File: config.mk
export PLATFORM = asap7
export DESIGN_NAME = pipelined_control_unit
export DESIGN_NICKNAME = d
export VERILOG_FILES = /design/src/rtl/pipelined_control_unit.sv
export SDC_FILE = /design/constraint.sdc
export NUM_CORES = 1
export LEC_CHECK = 0
export ABC_AREA = 1
export BUFFER_PORTS_ARGS = -buffer_cell BUFx4_ASAP7_75t_R
export CAP_MARGIN = 20
export CORE_MARGIN = 1
export CORE_UTILIZATION = 58
export CORNER = TC
export DETAILED_ROUTE_END_ITERATION = 10
export PLACE_DENSITY = 0.86
export SYNTH_ARGS = -nofsm -noshare
export SYNTH_HDL_FRONTEND = slang
export SYNTH_SLANG_ARGS = --single-unit
File: constraint.sdc
# times in ps, capacitances in fF
create_clock -name clk -period 640 [get_ports clk]
set_input_delay 96 -clock clk [delete_from_list [all_inputs] [get_ports clk]]
set_output_delay 96 -clock clk [all_outputs]
set_load 2 [all_outputs]
File: src/rtl/pipelined_control_unit.sv
// Pipelined control unit: ID-stage decode, ID/EX -> EX/MEM -> MEM/WB control registers,
// load-use stall and branch/jump flush handling, plus a saturating illegal-instruction counter.
module pipelined_control_unit #(
   parameter int ALUCTRL_W = 3,
   parameter int REG_W     = 5
) (
   input  logic                 clk,
   input  logic                 rst,
   input  logic [6:0]           Op,
   input  logic [2:0]           funct3,
   input  logic                 funct7,
   input  logic [REG_W-1:0]     rd_D,
   input  logic [REG_W-1:0]     rs1_D,
   input  logic [REG_W-1:0]     rs2_D,
   input  logic                 zero_E,
   output logic                 ALUSrc_E,
   output logic                 Branch_E,
   output logic                 jump_E,
   output logic [ALUCTRL_W-1:0] ALUControl_E,
   output logic                 PCSrc_E,
   output logic                 Memwrite_M,
   output logic                 MemRead_M,
   output logic                 Regwrite_W,
   output logic                 ResultSrc_W,
   output logic [REG_W-1:0]     rd_E,
   output logic [REG_W-1:0]     rd_M,
   output logic [REG_W-1:0]     rd_W,
   output logic                 stall_D,
   output logic                 illegal_D,
   output logic [15:0]          illegal_cnt
);

   localparam logic [6:0] OP_LOAD   = 7'b0000011;
   localparam logic [6:0] OP_STORE  = 7'b0100011;
   localparam logic [6:0] OP_RTYPE  = 7'b0110011;
   localparam logic [6:0] OP_IALU   = 7'b0010011;
   localparam logic [6:0] OP_BRANCH = 7'b1100011;
   localparam logic [6:0] OP_JAL    = 7'b1101111;

   localparam bit EXT = (ALUCTRL_W == 4);
   localparam logic [ALUCTRL_W-1:0] ALU_ADD = ALUCTRL_W'(4'b0000);
   localparam logic [ALUCTRL_W-1:0] ALU_SUB = ALUCTRL_W'(4'b0001);
   localparam logic [ALUCTRL_W-1:0] ALU_AND = ALUCTRL_W'(4'b0010);
   localparam logic [ALUCTRL_W-1:0] ALU_OR  = ALUCTRL_W'(4'b0011);
   localparam logic [ALUCTRL_W-1:0] ALU_XOR = ALUCTRL_W'(4'b0100);
   localparam logic [ALUCTRL_W-1:0] ALU_SLT = ALUCTRL_W'(4'b0101);
   localparam logic [ALUCTRL_W-1:0] ALU_SLL = ALUCTRL_W'(4'b0110);
   localparam logic [ALUCTRL_W-1:0] ALU_SRL = ALUCTRL_W'(4'b0111);
   localparam logic [ALUCTRL_W-1:0] ALU_SRA = ALUCTRL_W'(4'b1000);

   typedef struct packed {
      logic                 alusrc;
      logic                 branch;
      logic                 jump;
      logic                 memw;
      logic                 memr;
      logic                 regw;
      logic                 ressrc;
      logic [ALUCTRL_W-1:0] aluctl;
      logic [REG_W-1:0]     rd;
   } ex_t;

   typedef struct packed {
      logic             memw;
      logic             memr;
      logic             regw;
      logic             ressrc;
      logic [REG_W-1:0] rd;
   } mem_t;

   typedef struct packed {
      logic             regw;
      logic             ressrc;
      logic [REG_W-1:0] rd;
   } wb_t;

   // Shift/xor codes exist only in the extended set; the base set falls back to add.
   function automatic logic [ALUCTRL_W-1:0] alu_dec(input logic [1:0] alu_op, input logic [2:0] f3,
                                                   input logic f7, input logic op5);
      logic [ALUCTRL_W-1:0] code;
      case (alu_op)
         2'b00: code = ALU_ADD;
         2'b01: code = ALU_SUB;
         2'b10: begin
            case (f3)
               3'b000:  code = (op5 & f7) ? ALU_SUB : ALU_ADD;
               3'b010:  code = ALU_SLT;
               3'b110:  code = ALU_OR;
               3'b111:  code = ALU_AND;
               3'b100:  code = EXT ? ALU_XOR : ALU_ADD;
               3'b001:  code = EXT ? ALU_SLL : ALU_ADD;
               3'b101:  code = EXT ? (f7 ? ALU_SRA : ALU_SRL) : ALU_ADD;
               default: code = ALU_ADD;
            endcase
         end
         default: code = ALU_ADD;
      endcase
      return code;
   endfunction

   ex_t         dec_s, ex_d, ex_q;
   mem_t        mem_d, mem_q;
   wb_t         wb_d, wb_q;
   logic [1:0]  alu_op_s;
   logic        illegal_raw_s, pcsrc_s, stall_s, bubble_s;
   logic [15:0] cnt_d, cnt_q;

   // ID-stage decode of opcode into control bundle
   always_comb begin
      dec_s         = '0;
      alu_op_s      = 2'b00;
      illegal_raw_s = 1'b0;
      case (Op)
         OP_LOAD: begin
            dec_s.alusrc = 1'b1;
            dec_s.memr   = 1'b1;
            dec_s.regw   = 1'b1;
            dec_s.ressrc = 1'b1;
         end
         OP_STORE: begin
            dec_s.alusrc = 1'b1;
            dec_s.memw   = 1'b1;
         end
         OP_RTYPE: begin
            dec_s.regw = 1'b1;
            alu_op_s   = 2'b10;
         end
         OP_IALU: begin
            dec_s.alusrc = 1'b1;
            dec_s.regw   = 1'b1;
            alu_op_s     = 2'b10;
         end
         OP_BRANCH: begin
            dec_s.branch = 1'b1;
            alu_op_s     = 2'b01;
         end
         OP_JAL: begin
            dec_s.jump = 1'b1;
            dec_s.regw = 1'b1;
         end
         default: illegal_raw_s = 1'b1;
      endcase
      dec_s.aluctl = alu_dec(alu_op_s, funct3, funct7, Op[5]);
      dec_s.rd     = illegal_raw_s ? {REG_W{1'b0}} : rd_D;
   end

   // Hazard/flush resolution and next-state for every pipeline register
   always_comb begin
      pcsrc_s  = rst & (ex_q.jump | (ex_q.branch & zero_E));
      stall_s  = rst & ~pcsrc_s & ex_q.memr & (ex_q.rd != {REG_W{1'b0}}) &
                 ((ex_q.rd == rs1_D) | (ex_q.rd == rs2_D));
      bubble_s = stall_s | pcsrc_s;
      if (bubble_s) begin
         ex_d = '0;
      end else begin
         ex_d = dec_s;
      end
      mem_d = '{memw: ex_q.memw, memr: ex_q.memr, regw: ex_q.regw, ressrc: ex_q.ressrc, rd: ex_q.rd};
      wb_d  = '{regw: mem_q.regw, ressrc: mem_q.ressrc, rd: mem_q.rd};
      if (illegal_raw_s && !bubble_s && (cnt_q != 16'hFFFF)) begin
         cnt_d = cnt_q + 16'd1;
      end else begin
         cnt_d = cnt_q;
      end
   end

   // Pipeline and counter registers with synchronous active-low clear
   always_ff @(posedge clk) begin
      if (!rst) begin
         ex_q  <= '0;
         mem_q <= '0;
         wb_q  <= '0;
         cnt_q <= 16'h0000;
      end else begin
         ex_q  <= ex_d;
         mem_q <= mem_d;
         wb_q  <= wb_d;
         cnt_q <= cnt_d;
      end
   end

   assign ALUSrc_E     = ex_q.alusrc;
   assign Branch_E     = ex_q.branch;
   assign jump_E       = ex_q.jump;
   assign ALUControl_E = ex_q.aluctl;
   assign rd_E         = ex_q.rd;
   assign PCSrc_E      = pcsrc_s;
   assign Memwrite_M   = mem_q.memw;
   assign MemRead_M    = mem_q.memr;
   assign rd_M         = mem_q.rd;
   assign Regwrite_W   = wb_q.regw;
   assign ResultSrc_W  = wb_q.ressrc;
   assign rd_W         = wb_q.rd;
   assign stall_D      = stall_s;
   assign illegal_D    = rst & illegal_raw_s;
   assign illegal_cnt  = cnt_q;

endmodule

==> results of run 1 <==
worst min path at each step:
| stage | start | end | slack, ps | cells after the start |
|---|---|---|---|---|
| 2_1_floorplan | ex_q[11]$_SDFF_PP0_ | Memwrite_M$_SDFF_PN0_ | 49 | 1 |
| 3_3_place_gp | mem_q[6]$_SDFF_PN0_ | Regwrite_W$_SDFF_PN0_ | 49 | 1 |
| 3_5_place_dp | ex_q[11]$_SDFF_PP0_ | Memwrite_M$_SDFF_PN0_ | 49 | 1 |
| 4_1_cts | ex_q[9]$_SDFF_PP0_ | mem_q[6]$_SDFF_PN0_ | 46 | 1 |
| 5_1_grt | ex_q[9]$_SDFF_PP0_ | mem_q[6]$_SDFF_PN0_ | 46 | 1 |
| 6_report | ex_q[9]$_SDFF_PP0_ | mem_q[6]$_SDFF_PN0_ | 45 | 1 |
power by group:
group / total (mW) / switching, mW / internal (mW)
Combinational: 0.0214 / 0.0102 / 0.0111
Sequential: 0.0852 / 0.00127 / 0.0839
Clock: 0.0388 / 0.0258 / 0.0130
Total: 0.145 / 0.0373 / 0.108
critical path, delay by kind of cell (launching register included):
family,cells,cell delay (ps)
DFF,1,87
buffers and inverters,3,53
xor gates and xnor gates,1,36
and+or+nand+nor,2,35
AOI/OAI and AO/OA,1,22
state kept, by name (all words and copies together) (netlist names):
name and flops:
ALUControl_E 3, ALUSrc_E 1, Branch_E 1, Memwrite_M 1
Regwrite_W 1, ResultSrc_W 1, ex_q 3, illegal_cnt 16
jump_E 1, mem_q 2, rd_E 5, rd_M 5
rd_W 5
cells by family (layout without fill, tap and decap cells):
group / count (synthesis) / after routing / share of synthesized area
AND/OR/NAND/NOR: 111 / 111 / 0.314
buffers and inverters: 80 / 137 / 0.125
flip-flops: 45 / 45 / 0.353
AO/OA/AOI/OAI: 38 / 38 / 0.116
XOR/XNOR: 21 / 21 / 0.0924
cell usage after synthesis, drive strengths merged:
| master | instances | area [µm²] |
|---|---|---|
| NOR2 | 49 | 4.58 |
| XOR2 | 13 | 2.08 |
| OA21 | 7 | 0.714 |
| NAND2 | 16 | 1.52 |
| BUF | 23 | 2.10 |
| OAI21 | 14 | 1.63 |
| OR4 | 1 | 0.102 |
| OR3 | 1 | 0.0875 |
| XNOR2 | 8 | 1.36 |
| DFFHQN | 45 | 13.1 |
| AND3 | 13 | 1.14 |
| AOI211 | 1 | 0.175 |
| NOR3 | 2 | 0.452 |
| AO21 | 6 | 0.525 |
| AOI21 | 9 | 1.05 |
| AND2 | 14 | 1.46 |
| AND4 | 3 | 0.306 |
| AO31 | 1 | 0.233 |
| NAND3 | 12 | 2.06 |
| INV | 57 | 2.54 |
area by class of cell:
| cell class | instances | area [µm²] |
|---|---|---|
| clock buffers | 7 | 0.554 |
| clock inverters | 1 | 0.0729 |
| fillers | 332 | 17.4 |
| inverters | 57 | 2.54 |
| multi-input cells | 170 | 19.5 |
| flip-flops and latches | 45 | 13.1 |
| well taps | 58 | 1.69 |
| repair buffers | 72 | 7.35 |
routing by layer:
layer	up-vias	track usage	wire (µm)
M7	-	0	0
M6	0	0	0
M5	0	0.0298	30
M4	38	0.0465	70
M3	130	0.157	289
M2	1192	0.136	201
M1	983	-	-
through the flow:
step | std cells | power [mW]
after floorplan | 295 | 0.103
after global placement | 402 | 0.110
after detailed placement | 402 | 0.111
after CTS | 410 | 0.146
after global routing | 410 | 0.149
final | 410 | 0.145
==> run_results.csv, run 1 <==
group,metric,value,unit
finish,flow.area_growth_from_synthesis,20.3,%
die,die-area,100,µm²
clock_tree,maximum_root_to_sink_buffer_count,2,
die,io_count,73,
routing,vias_per_cell,5.71,
power_and_ir_drop,power_leakage,44.0,nW
finish,antenna-diode-count,0,
die,floorplan.die.width,10.0,µm
routing,drt_first_pass_iters,2,
setup_path,crit-reg2reg-launch,"rd_E[4]$_SDFF_PP0_",
logic_synthesis,ys_ff_latch,45,
setup_path,worstSetupPathType,"register to output port",
routing,route.vias.total,2343,
setup_path,crit_path_end,"stall_D",
clock_tree,cts_repair_resize_count,0,
sta,timing.final.setup_violations,0,
clock_tree,clk-insertion-delay-late,55,ps
logic_synthesis,number_of_warning_messages_in_the_yosys_log,1,
logic_synthesis,synth_cells,295,
global_routing,gr-total-overflow,0,
setup_path,worst_r2r_endpoint,"illegal_cnt[4]$_SDFFE_PN0P_",
setup_path,critical_path_arrival,289,ps
setup_path,crit_path_cell_trace,"XNOR2x1 -> NOR2x1 -> INVx1 -> NOR2x1 -> OAI21x1 -> INVx1 -> BUFx4",
logic_synthesis,syn_nets,324,
placement,detailed_place.area,44.2,µm²
logic_synthesis,yosys.cell_types.count,31,
setup_path,critical_path_end_type,"output port",
sta,totalNegativeSetupSlack,0,ps
setup_path,crit_path_max_fanout,6,
finish,stdcell_area,44.8,µm²
global_routing,first_pass_grt_wire_length,975,µm
sta,worstMarginPinSlew,225,ps
sta,final_hold_viol_count,0,
setup_path,cp_slowest_cell,"DFFHQNx1",
finish,num-nets-final,380,
sta,post-route-period-util,0.602,
power_and_ir_drop,power-per-cell-area,3250,nW/µm²
die,start_util,0.599,
worst_hold_path,min_path_type,"register to register",
routing,drt_drc_violations_left,0,
routing,initialDrtViolationCount,19,
placement,place.detailed.hpwl,505,µm
sta,max_slew_violations,0,
setup_path,worst_setup_path_startpoint,"rd_E[1]$_SDFF_PP0_",
flow_run,drv.max_cap_violation_count,0,
finish,mostFrequentLayoutCells,"BUFx4, INVx1, DFFHQNx1",
setup_path,ff2ff_path_depth,9,
clock_tree,cts.htree.levels,2,
clock_tree,postCtsSetupBuffers,0,
setup_path,ff2ff_setup_slack,306,ps
global_routing,first_global_vias,2353,
setup_path,worst_path_largest_cell_delay,87,ps
logic_synthesis,synthesis.area_per_instance,0.126,µm²
status,outcome,"finished, final reports clean",
setup_path,start_kind,"register",
finish,layout-drive-gt1-share,0.369,
sta,clock.fmax,2600,MHz
logic_synthesis,synth.cell_area,37.2,µm²
clock_tree,clk_transition_reported_paths,38,ps
sta,finalCriticalPeriod,385,ps
clock_tree,clock-sinks,45,
finish,layout.cells.most_common,"BUFx4",
die,placement_rows,29,
die,dieHeight,10.0,µm
die,core_area,62.2,µm²
power_and_ir_drop,ir_drop,1.09,mV
global_routing,track_usage,0.0758,
sta,rsz0062_at_grt,"false",
sta,fin_worst_skew,5.60,ps
clock_tree,cts_buffers,5,
routing,wl,591,µm
global_routing,largest_net_degree_at_the_start_of_global_routing,21,
clock_tree,clock_tree.root_cell,"BUFx2",
routing,postRouteAntennaNets,0,
sta,relSlewSlack,0.298,
placement,global_placer_s_final_weighted_congestion,0.519,
finish,finalCoreUtilization,0.721,
setup_path,cp.required,544,ps
sta,timing.final.ws_setup,255,ps
logic_synthesis,synth_sequential_area_ratio,0.353,
routing,wl_per_cell,1.44,µm
clock_tree,clock_tree_from_tritoncts,"done",
clock_tree,cts.hold.buffers_added,0,
placement,placement.setup.worst_slack,276,ps
placement,port_buffers,72,
sta,whs,45.3,ps
(Power assumes the default switching activity.)
==> run 2, diff against run 1 <==
--- a/config.mk
+++ b/config.mk
@@ -5,14 +5,14 @@
 export SDC_FILE = /design/constraint.sdc
 export NUM_CORES = 1
 export LEC_CHECK = 0
-export ABC_AREA = 1
+export ABC_AREA = 0
 export BUFFER_PORTS_ARGS = -buffer_cell BUFx4_ASAP7_75t_R
 export CAP_MARGIN = 20
 export CORE_MARGIN = 1
-export CORE_UTILIZATION = 58
+export CORE_UTILIZATION = 52
 export CORNER = TC
 export DETAILED_ROUTE_END_ITERATION = 10
-export PLACE_DENSITY = 0.86
+export PLACE_DENSITY = 0.81
 export SYNTH_ARGS = -nofsm -noshare
 export SYNTH_HDL_FRONTEND = slang
 export SYNTH_SLANG_ARGS = --single-unit
==> constraint.sdc (replaced) <==
# times in ps, capacitances in fF
create_clock -name clk -period 365 [get_ports clk]
set_input_delay 54.75 -clock clk [delete_from_list [all_inputs] [get_ports clk]]
set_output_delay 54.75 -clock clk [all_outputs]
set_load 2 [all_outputs]
==> run 2 against run 1 <==
Against the previous run: hold slack got worse by 31 ps; synthesized area decreased by 17%; critical path depth decreased by 2; synthesized cell count decreased by 16%; non-clock buffer count increased by 12; final cell count decreased by 8.8%; count of clock-buffer cells in the layout unchanged; via count decreased by 5.6%; total power increased by 91%; flip-flop and latch count unchanged; final area decreased by 9.6%; sequential power increased by 73%; critical endpoint unchanged; largest cell class unchanged.
==> run_results.csv, run 2 <==
group,metric,value,unit
clock_tree,maximum_root_to_sink_buffer_count,2,
logic_synthesis,ys_dominant_reg_cell,"DFFHQNx1",
global_routing,first_global_vias,2078,
placement,placement.setup.worst_slack,38.7,ps
setup_path,start_kind,"register",
routing,postRouteAntennaNets,0,
sta,totalNegativeSetupSlack,0,ps
logic_synthesis,yosys.cell_types.count,25,
die,die-area,94.0,µm²
power_and_ir_drop,report.power.total,0.278,mW
finish,antenna-diode-count,0,
routing,initialDrtViolationCount,20,
finish,layout-drive-gt1-share,0.459,
clock_tree,cts.htree.levels,2,
logic_synthesis,synth_largest_area_cell,"DFFHQNx1",
setup_path,ff2ff_setup_slack,35,ps
finish,fillCellCount,309,
power_and_ir_drop,power-per-cell-area,6870,nW/µm²
logic_synthesis,synthTopCellsByArea,"DFFHQNx1, INVx1, AND2x2",
global_routing,track_usage,0.0730,
setup_path,cp.required,310,ps
clock_tree,clock-sinks,45,
sta,worstMarginPinSlew,55.1,ps
logic_synthesis,syn_nets,276,
routing,m3_length,266,µm
logic_synthesis,synthesis.area_per_instance,0.125,µm²
routing,route.vias.total,2211,
worst_hold_path,hold_path_depth,2,
worst_hold_path,timing.hold.worst.start,"funct3[2]",
global_routing,first_pass_grt_wire_length,901,µm
setup_path,cp_slowest_cell,"DFFHQNx1",
worst_hold_path,worst_hold_path.endpoint,"ALUControl_E[1]$_SDFF_PP0_",
routing,drt_first_pass_iters,2,
sta,post-route-period-util,0.971,
finish,flow.area_growth_from_synthesis,31.4,%
sta,fin_worst_skew,5.93,ps
routing,vias_per_cell,5.91,
placement,port_buffers,72,
clock_tree,cts.hold.buffers_added,0,
die,start_util,0.531,
routing,wl_per_cell,1.47,µm
routing,wirelength_m2,191,µm
worst_hold_path,min_path_type,"primary input to register",
routing,detailroute.wirelength.m4,50,µm
setup_path,worst_path_largest_cell_delay,73,ps
sta,timing.final.ws_setup,10.6,ps
logic_synthesis,ys_ff_latch,45,
setup_path,crit-reg2reg-launch,"illegal_cnt[1]$_SDFFE_PN0P_",
setup_path,worst_r2r_endpoint,"illegal_cnt[14]$_SDFFE_PN0P_",
setup_path,ff2ff_path_depth,6,
die,placement_rows,28,
global_routing,largest_net_degree_at_the_start_of_global_routing,21,
setup_path,crit_path_max_fanout,9,
sta,clock.fmax,2820,MHz
placement,place.detailed.hpwl,453,µm
clock_tree,clock_tree.root_cell,"BUFx2",
setup_path,critical_path_end_type,"output port",
logic_synthesis,number_of_warning_messages_in_the_yosys_log,1,
logic_synthesis,synth_sequential_area_ratio,0.426,
die,io_count,73,
die,floorplan.die.width,9.70,µm
global_routing,gr-total-overflow,0,
setup_path,critical_path_arrival,300,ps
placement,global_placer_s_final_weighted_congestion,0.511,
routing,wl,548,µm
die,core_area,58.0,µm²
status,outcome,"finished, final reports clean",
logic_synthesis,synth_cells,247,
sta,relSlewSlack,0.828,
clock_tree,clock_tree_from_tritoncts,"done",
routing,drt_drc_violations_left,0,
sta,final_hold_viol_count,0,
finish,flip_flop_count_of_the_largest_register_after_layout,16,
clock_tree,cts_buffers,5,
sta,finalCriticalPeriod,354,ps
sta,timing.final.setup_violations,0,
logic_synthesis,post-synth-top-area-fraction,0.426,
power_and_ir_drop,ir_drop,2.38,mV
logic_synthesis,asyncSetResetFlopFracSynth,0,
logic_synthesis,synthTopCellsByCount,"INVx1, DFFHQNx1, AND2x2, BUFx2, AND3x1",
finish,mostFrequentLayoutCells,"BUFx4, INVx1, DFFHQNx1",
sta,max_slew_violations,0,
die,dieHeight,9.70,µm
power_and_ir_drop,power_leakage,43.2,nW
finish,num-nets-final,346,
clock_tree,clk_transition_reported_paths,43,ps
logic_synthesis,synth.cell_area,30.8,µm²
flow_run,drv.max_cap_violation_count,0,
finish,finalCoreUtilization,0.698,
setup_path,worstSetupPathType,"register to output port",
logic_synthesis,post-synth-top-count-cell,"INVx1",
finish,layout.cells.most_common,"BUFx4",
setup_path,crit_path_cell_trace,"XNOR2x2 -> OR5x1 -> AND2x2 -> NOR2x2 -> BUFx4",
clock_tree,clk-insertion-delay-late,57,ps
[run 2: cell types whose count changed after synthesis, moves of 11 or more]
cell / before / now
AND2x2: 11 / 23
NAND3x1: 11 / 0
NOR2x1: 44 / 9
OAI21x1: 14 / 2
XOR2x2: 13 / 0
[run 2: worst max-delay path by stage]
stage | start | slack [ps] | endpoint | cells past startpoint
5_1_grt | rd_E[0]$_SDFF_PP0_ | -0.8 | stall_D | 5
6_report | rd_E[0]$_SDFF_PP0_ | 11 | stall_D | 5
2_1_floorplan | illegal_cnt[1]$_SDFFE_PN0P_ | 41 | illegal_cnt[10]$_SDFFE_PN0P_ | 7
3_5_place_dp | rs1_D[0] | 39 | illegal_cnt[10]$_SDFFE_PN0P_ | 8
4_1_cts | rd_E[2]$_SDFF_PP0_ | 0.2 | stall_D | 5
3_3_place_gp | rs1_D[0] | 40 | illegal_cnt[10]$_SDFFE_PN0P_ | 8
[run 2: per-layer routing]
layer,GRT usage,up-vias,part of all wire
M6,0,0,0
M5,0.0361,0,0.071
M7,0,-,0
M2,0.143,1082,0.35
M1,-,935,-
M4,0.0371,51,0.091
M3,0.142,143,0.49
[run 2: critical path: cells and delay by family (launching register included)]
kind / cells / cell delay (ps)
simple gates: 3 / 94
flops: 1 / 73
xor+xnor: 1 / 41
buf+inv: 1 / 33
[run 2: metrics by stage]
stage,hold slack [ps],instances,cell area (µm²)
6_report,14.6,374,40.5
5_1_grt,10.7,374,40.5
4_1_cts,14.3,369,40.0
3_5_place_dp,49.4,358,38.6
3_3_place_gp,49.0,358,38.6
2_1_floorplan,48.9,247,30.8
[run 2: cell type report]
cell class	count	area, µm²	share of cell area
Clock buffer	7	1.01	0.0249
Clock inverter	1	0.117	0.00288
Tap cell	56	1.63	0.0403
Inverter	50	2.19	0.0540
Sequential cell	45	13.1	0.324
Multi-Input combinational cell	131	14.0	0.346
Timing Repair Buffer	84	8.40	0.207
[run 2: repair_timing]
item | CTS | global route
endpoints found under the hold margin | 0 | 0
gates resized for setup | 1 | 0
setup buffers | 3 | 5
endpoints found under the setup margin | 1 | 1
[run 2: where the power goes]
part	switching [mW]	leakage, nW	internal, mW
registers	0.00117	9.86	0.146
clock network	0.0495	1.52	0.0545
logic	0.0105	31.8	0.0160
total	0.0612	43.2	0.217
[run 2: cell families after synthesis]
| logic type | synth area share |
|---|---|
| buf+inv | 0.121 |
| compound gates | 0.109 |
| simple gates | 0.292 |
| flops | 0.426 |
| xor+xnor | 0.0521 |
==> run 3, diff against run 2 <==
--- a/config.mk
+++ b/config.mk
@@ -9,10 +9,10 @@
 export BUFFER_PORTS_ARGS = -buffer_cell BUFx4_ASAP7_75t_R
 export CAP_MARGIN = 20
 export CORE_MARGIN = 1
-export CORE_UTILIZATION = 52
+export CORE_UTILIZATION = 30
 export CORNER = TC
+export CTS_BUF_LIST = BUFx8_ASAP7_75t_R
 export DETAILED_ROUTE_END_ITERATION = 10
-export PLACE_DENSITY = 0.81
 export SYNTH_ARGS = -nofsm -noshare
 export SYNTH_HDL_FRONTEND = slang
 export SYNTH_SLANG_ARGS = --single-unit
==> run 3 against run 2 <==
Against the previous run: non-clock buffer count is 8 lower; hold slack improved by 17 ps; critical path depth is the same; die area rose by 57%; global-route usage down 2.1 points; count of clock-buffer cells in the layout down 2; critical path type unchanged.
==> run_results.csv, run 3 (synthesis results as in run 2) <==
group,metric,value,unit
setup_path,crit_path_max_fanout,5,
setup_path,ff2ff_setup_slack,37,ps
status,outcome,"finished, final reports clean",
setup_path,crit-reg2reg-launch,"illegal_cnt[1]$_SDFFE_PN0P_",
die,start_util,0.305,
routing,vias_per_cell,5.54,
sta,relSlewSlack,0.707,
global_routing,track_usage,0.0521,
clock_tree,cts.hold.buffers_added,0,
global_routing,first_pass_grt_wire_length,990,µm
placement,placement.setup.worst_slack,37.3,ps
routing,wl_per_cell,1.57,µm
sta,totalNegativeSetupSlack,0,ps
setup_path,ff2ff_path_depth,6,
finish,layout.cells.most_common,"BUFx4",
die,dieHeight,12.1,µm
sta,clock.fmax,2900,MHz
worst_hold_path,worst_hold_path.endpoint,"ALUControl_E[1]$_SDFF_PP0_",
placement,port_buffers,72,
die,placement_rows,37,
placement,place.detailed.hpwl,492,µm
placement,global_placer_s_final_weighted_congestion,0.551,
die,floorplan.die.width,12.1,µm
die,io_count,73,
clock_tree,clk-insertion-delay-late,49,ps
sta,max_slew_violations,0,
clock_tree,clk_transition_reported_paths,17,ps
sta,final_hold_viol_count,0,
clock_tree,clock-sinks,45,
finish,flip_flop_count_of_the_largest_register_after_layout,16,
routing,drt_drc_violations_left,0,
worst_hold_path,min_path_type,"primary input to register",
power_and_ir_drop,power-per-cell-area,6930,nW/µm²
global_routing,gr-total-overflow,0,
finish,mostFrequentLayoutCells,"BUFx4, INVx1, DFFHQNx1",
sta,post-route-period-util,0.945,
finish,flow.area_growth_from_synthesis,30.7,%
sta,timing.final.setup_violations,0,
die,core_area,101,µm²
clock_tree,maximum_root_to_sink_buffer_count,2,
sta,worstMarginPinSlew,93.9,ps
routing,drt_first_pass_iters,4,
power_and_ir_drop,ir_drop,2.54,mV
die,die-area,147,µm²
finish,antenna-diode-count,0,
sta,rsz0062_at_grt,"false",
sta,fin_worst_skew,2.56,ps
routing,postRouteAntennaNets,0,
global_routing,largest_net_degree_at_the_start_of_global_routing,36,
power_and_ir_drop,report.power.total,0.279,mW
placement,detailed_place.area,39.1,µm²
clock_tree,clock_tree.root_cell,"BUFx8",
setup_path,critical_path_arrival,290,ps
finish,stdcell_area,40.3,µm²
setup_path,cp.required,310,ps
sta,timing.final.ws_setup,20.0,ps
setup_path,worst_r2r_endpoint,"illegal_cnt[14]$_SDFFE_PN0P_",
finish,layout-drive-gt1-share,0.442,
worst_hold_path,hold_path_depth,2,
setup_path,worstSetupPathType,"register to output port",
worst_hold_path,timing.hold.worst.start,"funct3[1]",
setup_path,critical_path_end_type,"output port",
routing,initialDrtViolationCount,17,
flow_run,drv.max_cap_violation_count,0,
clock_tree,postCtsSetupBuffers,0,
routing,wl,603,µm
clock_tree,cts.htree.levels,2,
routing,route.vias.total,2126,
finish,num-nets-final,338,
clock_tree,clock_tree_from_tritoncts,"done",
sta,finalCriticalPeriod,345,ps
global_routing,first_global_vias,2168,
clock_tree,cts_buffers,5,
setup_path,start_kind,"register",
power_and_ir_drop,power_leakage,41.5,nW
clock_tree,cts_repair_resize_count,0,
-- run 3: changes by cell type in the layout (fill, tap and decap cells not counted), sizes merged --
| cell | change |
|---|---|
| INV | +2 |
| BUF | -10 |
-- run 3: worst max-delay path by stage --
stage | start | end | cells after the start
6_report | rd_E[0]$_SDFF_PP0_ | stall_D | 5
5_1_grt | rd_E[0]$_SDFF_PP0_ | stall_D | 5
4_1_cts | rd_E[0]$_SDFF_PP0_ | stall_D | 5
3_5_place_dp | illegal_cnt[1]$_SDFFE_PN0P_ | illegal_cnt[14]$_SDFFE_PN0P_ | 7
3_3_place_gp | illegal_cnt[1]$_SDFFE_PN0P_ | illegal_cnt[14]$_SDFFE_PN0P_ | 7
2_1_floorplan | illegal_cnt[1]$_SDFFE_PN0P_ | illegal_cnt[10]$_SDFFE_PN0P_ | 7
-- run 3: cell type report --
cell class,count,area (µm²)
multi-input cells,131,14.0
inverters,50,2.19
flip-flops and latches,45,13.1
repair buffers,76,7.70
fillers,514,60.6
well taps,74,2.16
clock inverters,3,0.262
clock buffers,5,0.875
-- run 3: power by group --
| group | internal, mW | switching [mW] | total, mW |
|---|---|---|---|
| sequential | 0.148 | 0.00120 | 0.149 |
| clock | 0.0509 | 0.0527 | 0.104 |
| combinational | 0.0159 | 0.0105 | 0.0264 |
| total | 0.215 | 0.0643 | 0.279 |
-- run 3: critical path: stages (launching register included) --
cell	delay, ps
DFFHQNx1	69
XNOR2x2	43
OR5x1	46
AND2x2	25
NOR2x1	23
BUFx4	34
-- run 3: per-stage QoR --
step / utilization / hold slack (ps) / instances
final: 0.399 / 32.0 / 384
after global routing: 0.399 / 29.6 / 384
after CTS: 0.399 / 31.0 / 384
after detailed placement: 0.388 / 49.0 / 376
after global placement: 0.388 / 49.0 / 376
after floorplan: - / 48.9 / 247
-- run 3: per-layer routing --
layer	up-vias	routed length [µm]	global-route usage	part of all wire
M4	48	49	0.0236	0.081
M5	0	44	0.0283	0.073
M6	0	0	0	0
M1	919	-	-	-
M2	1052	233	0.107	0.39
M3	107	276	0.0984	0.46
M7	-	0	0	0
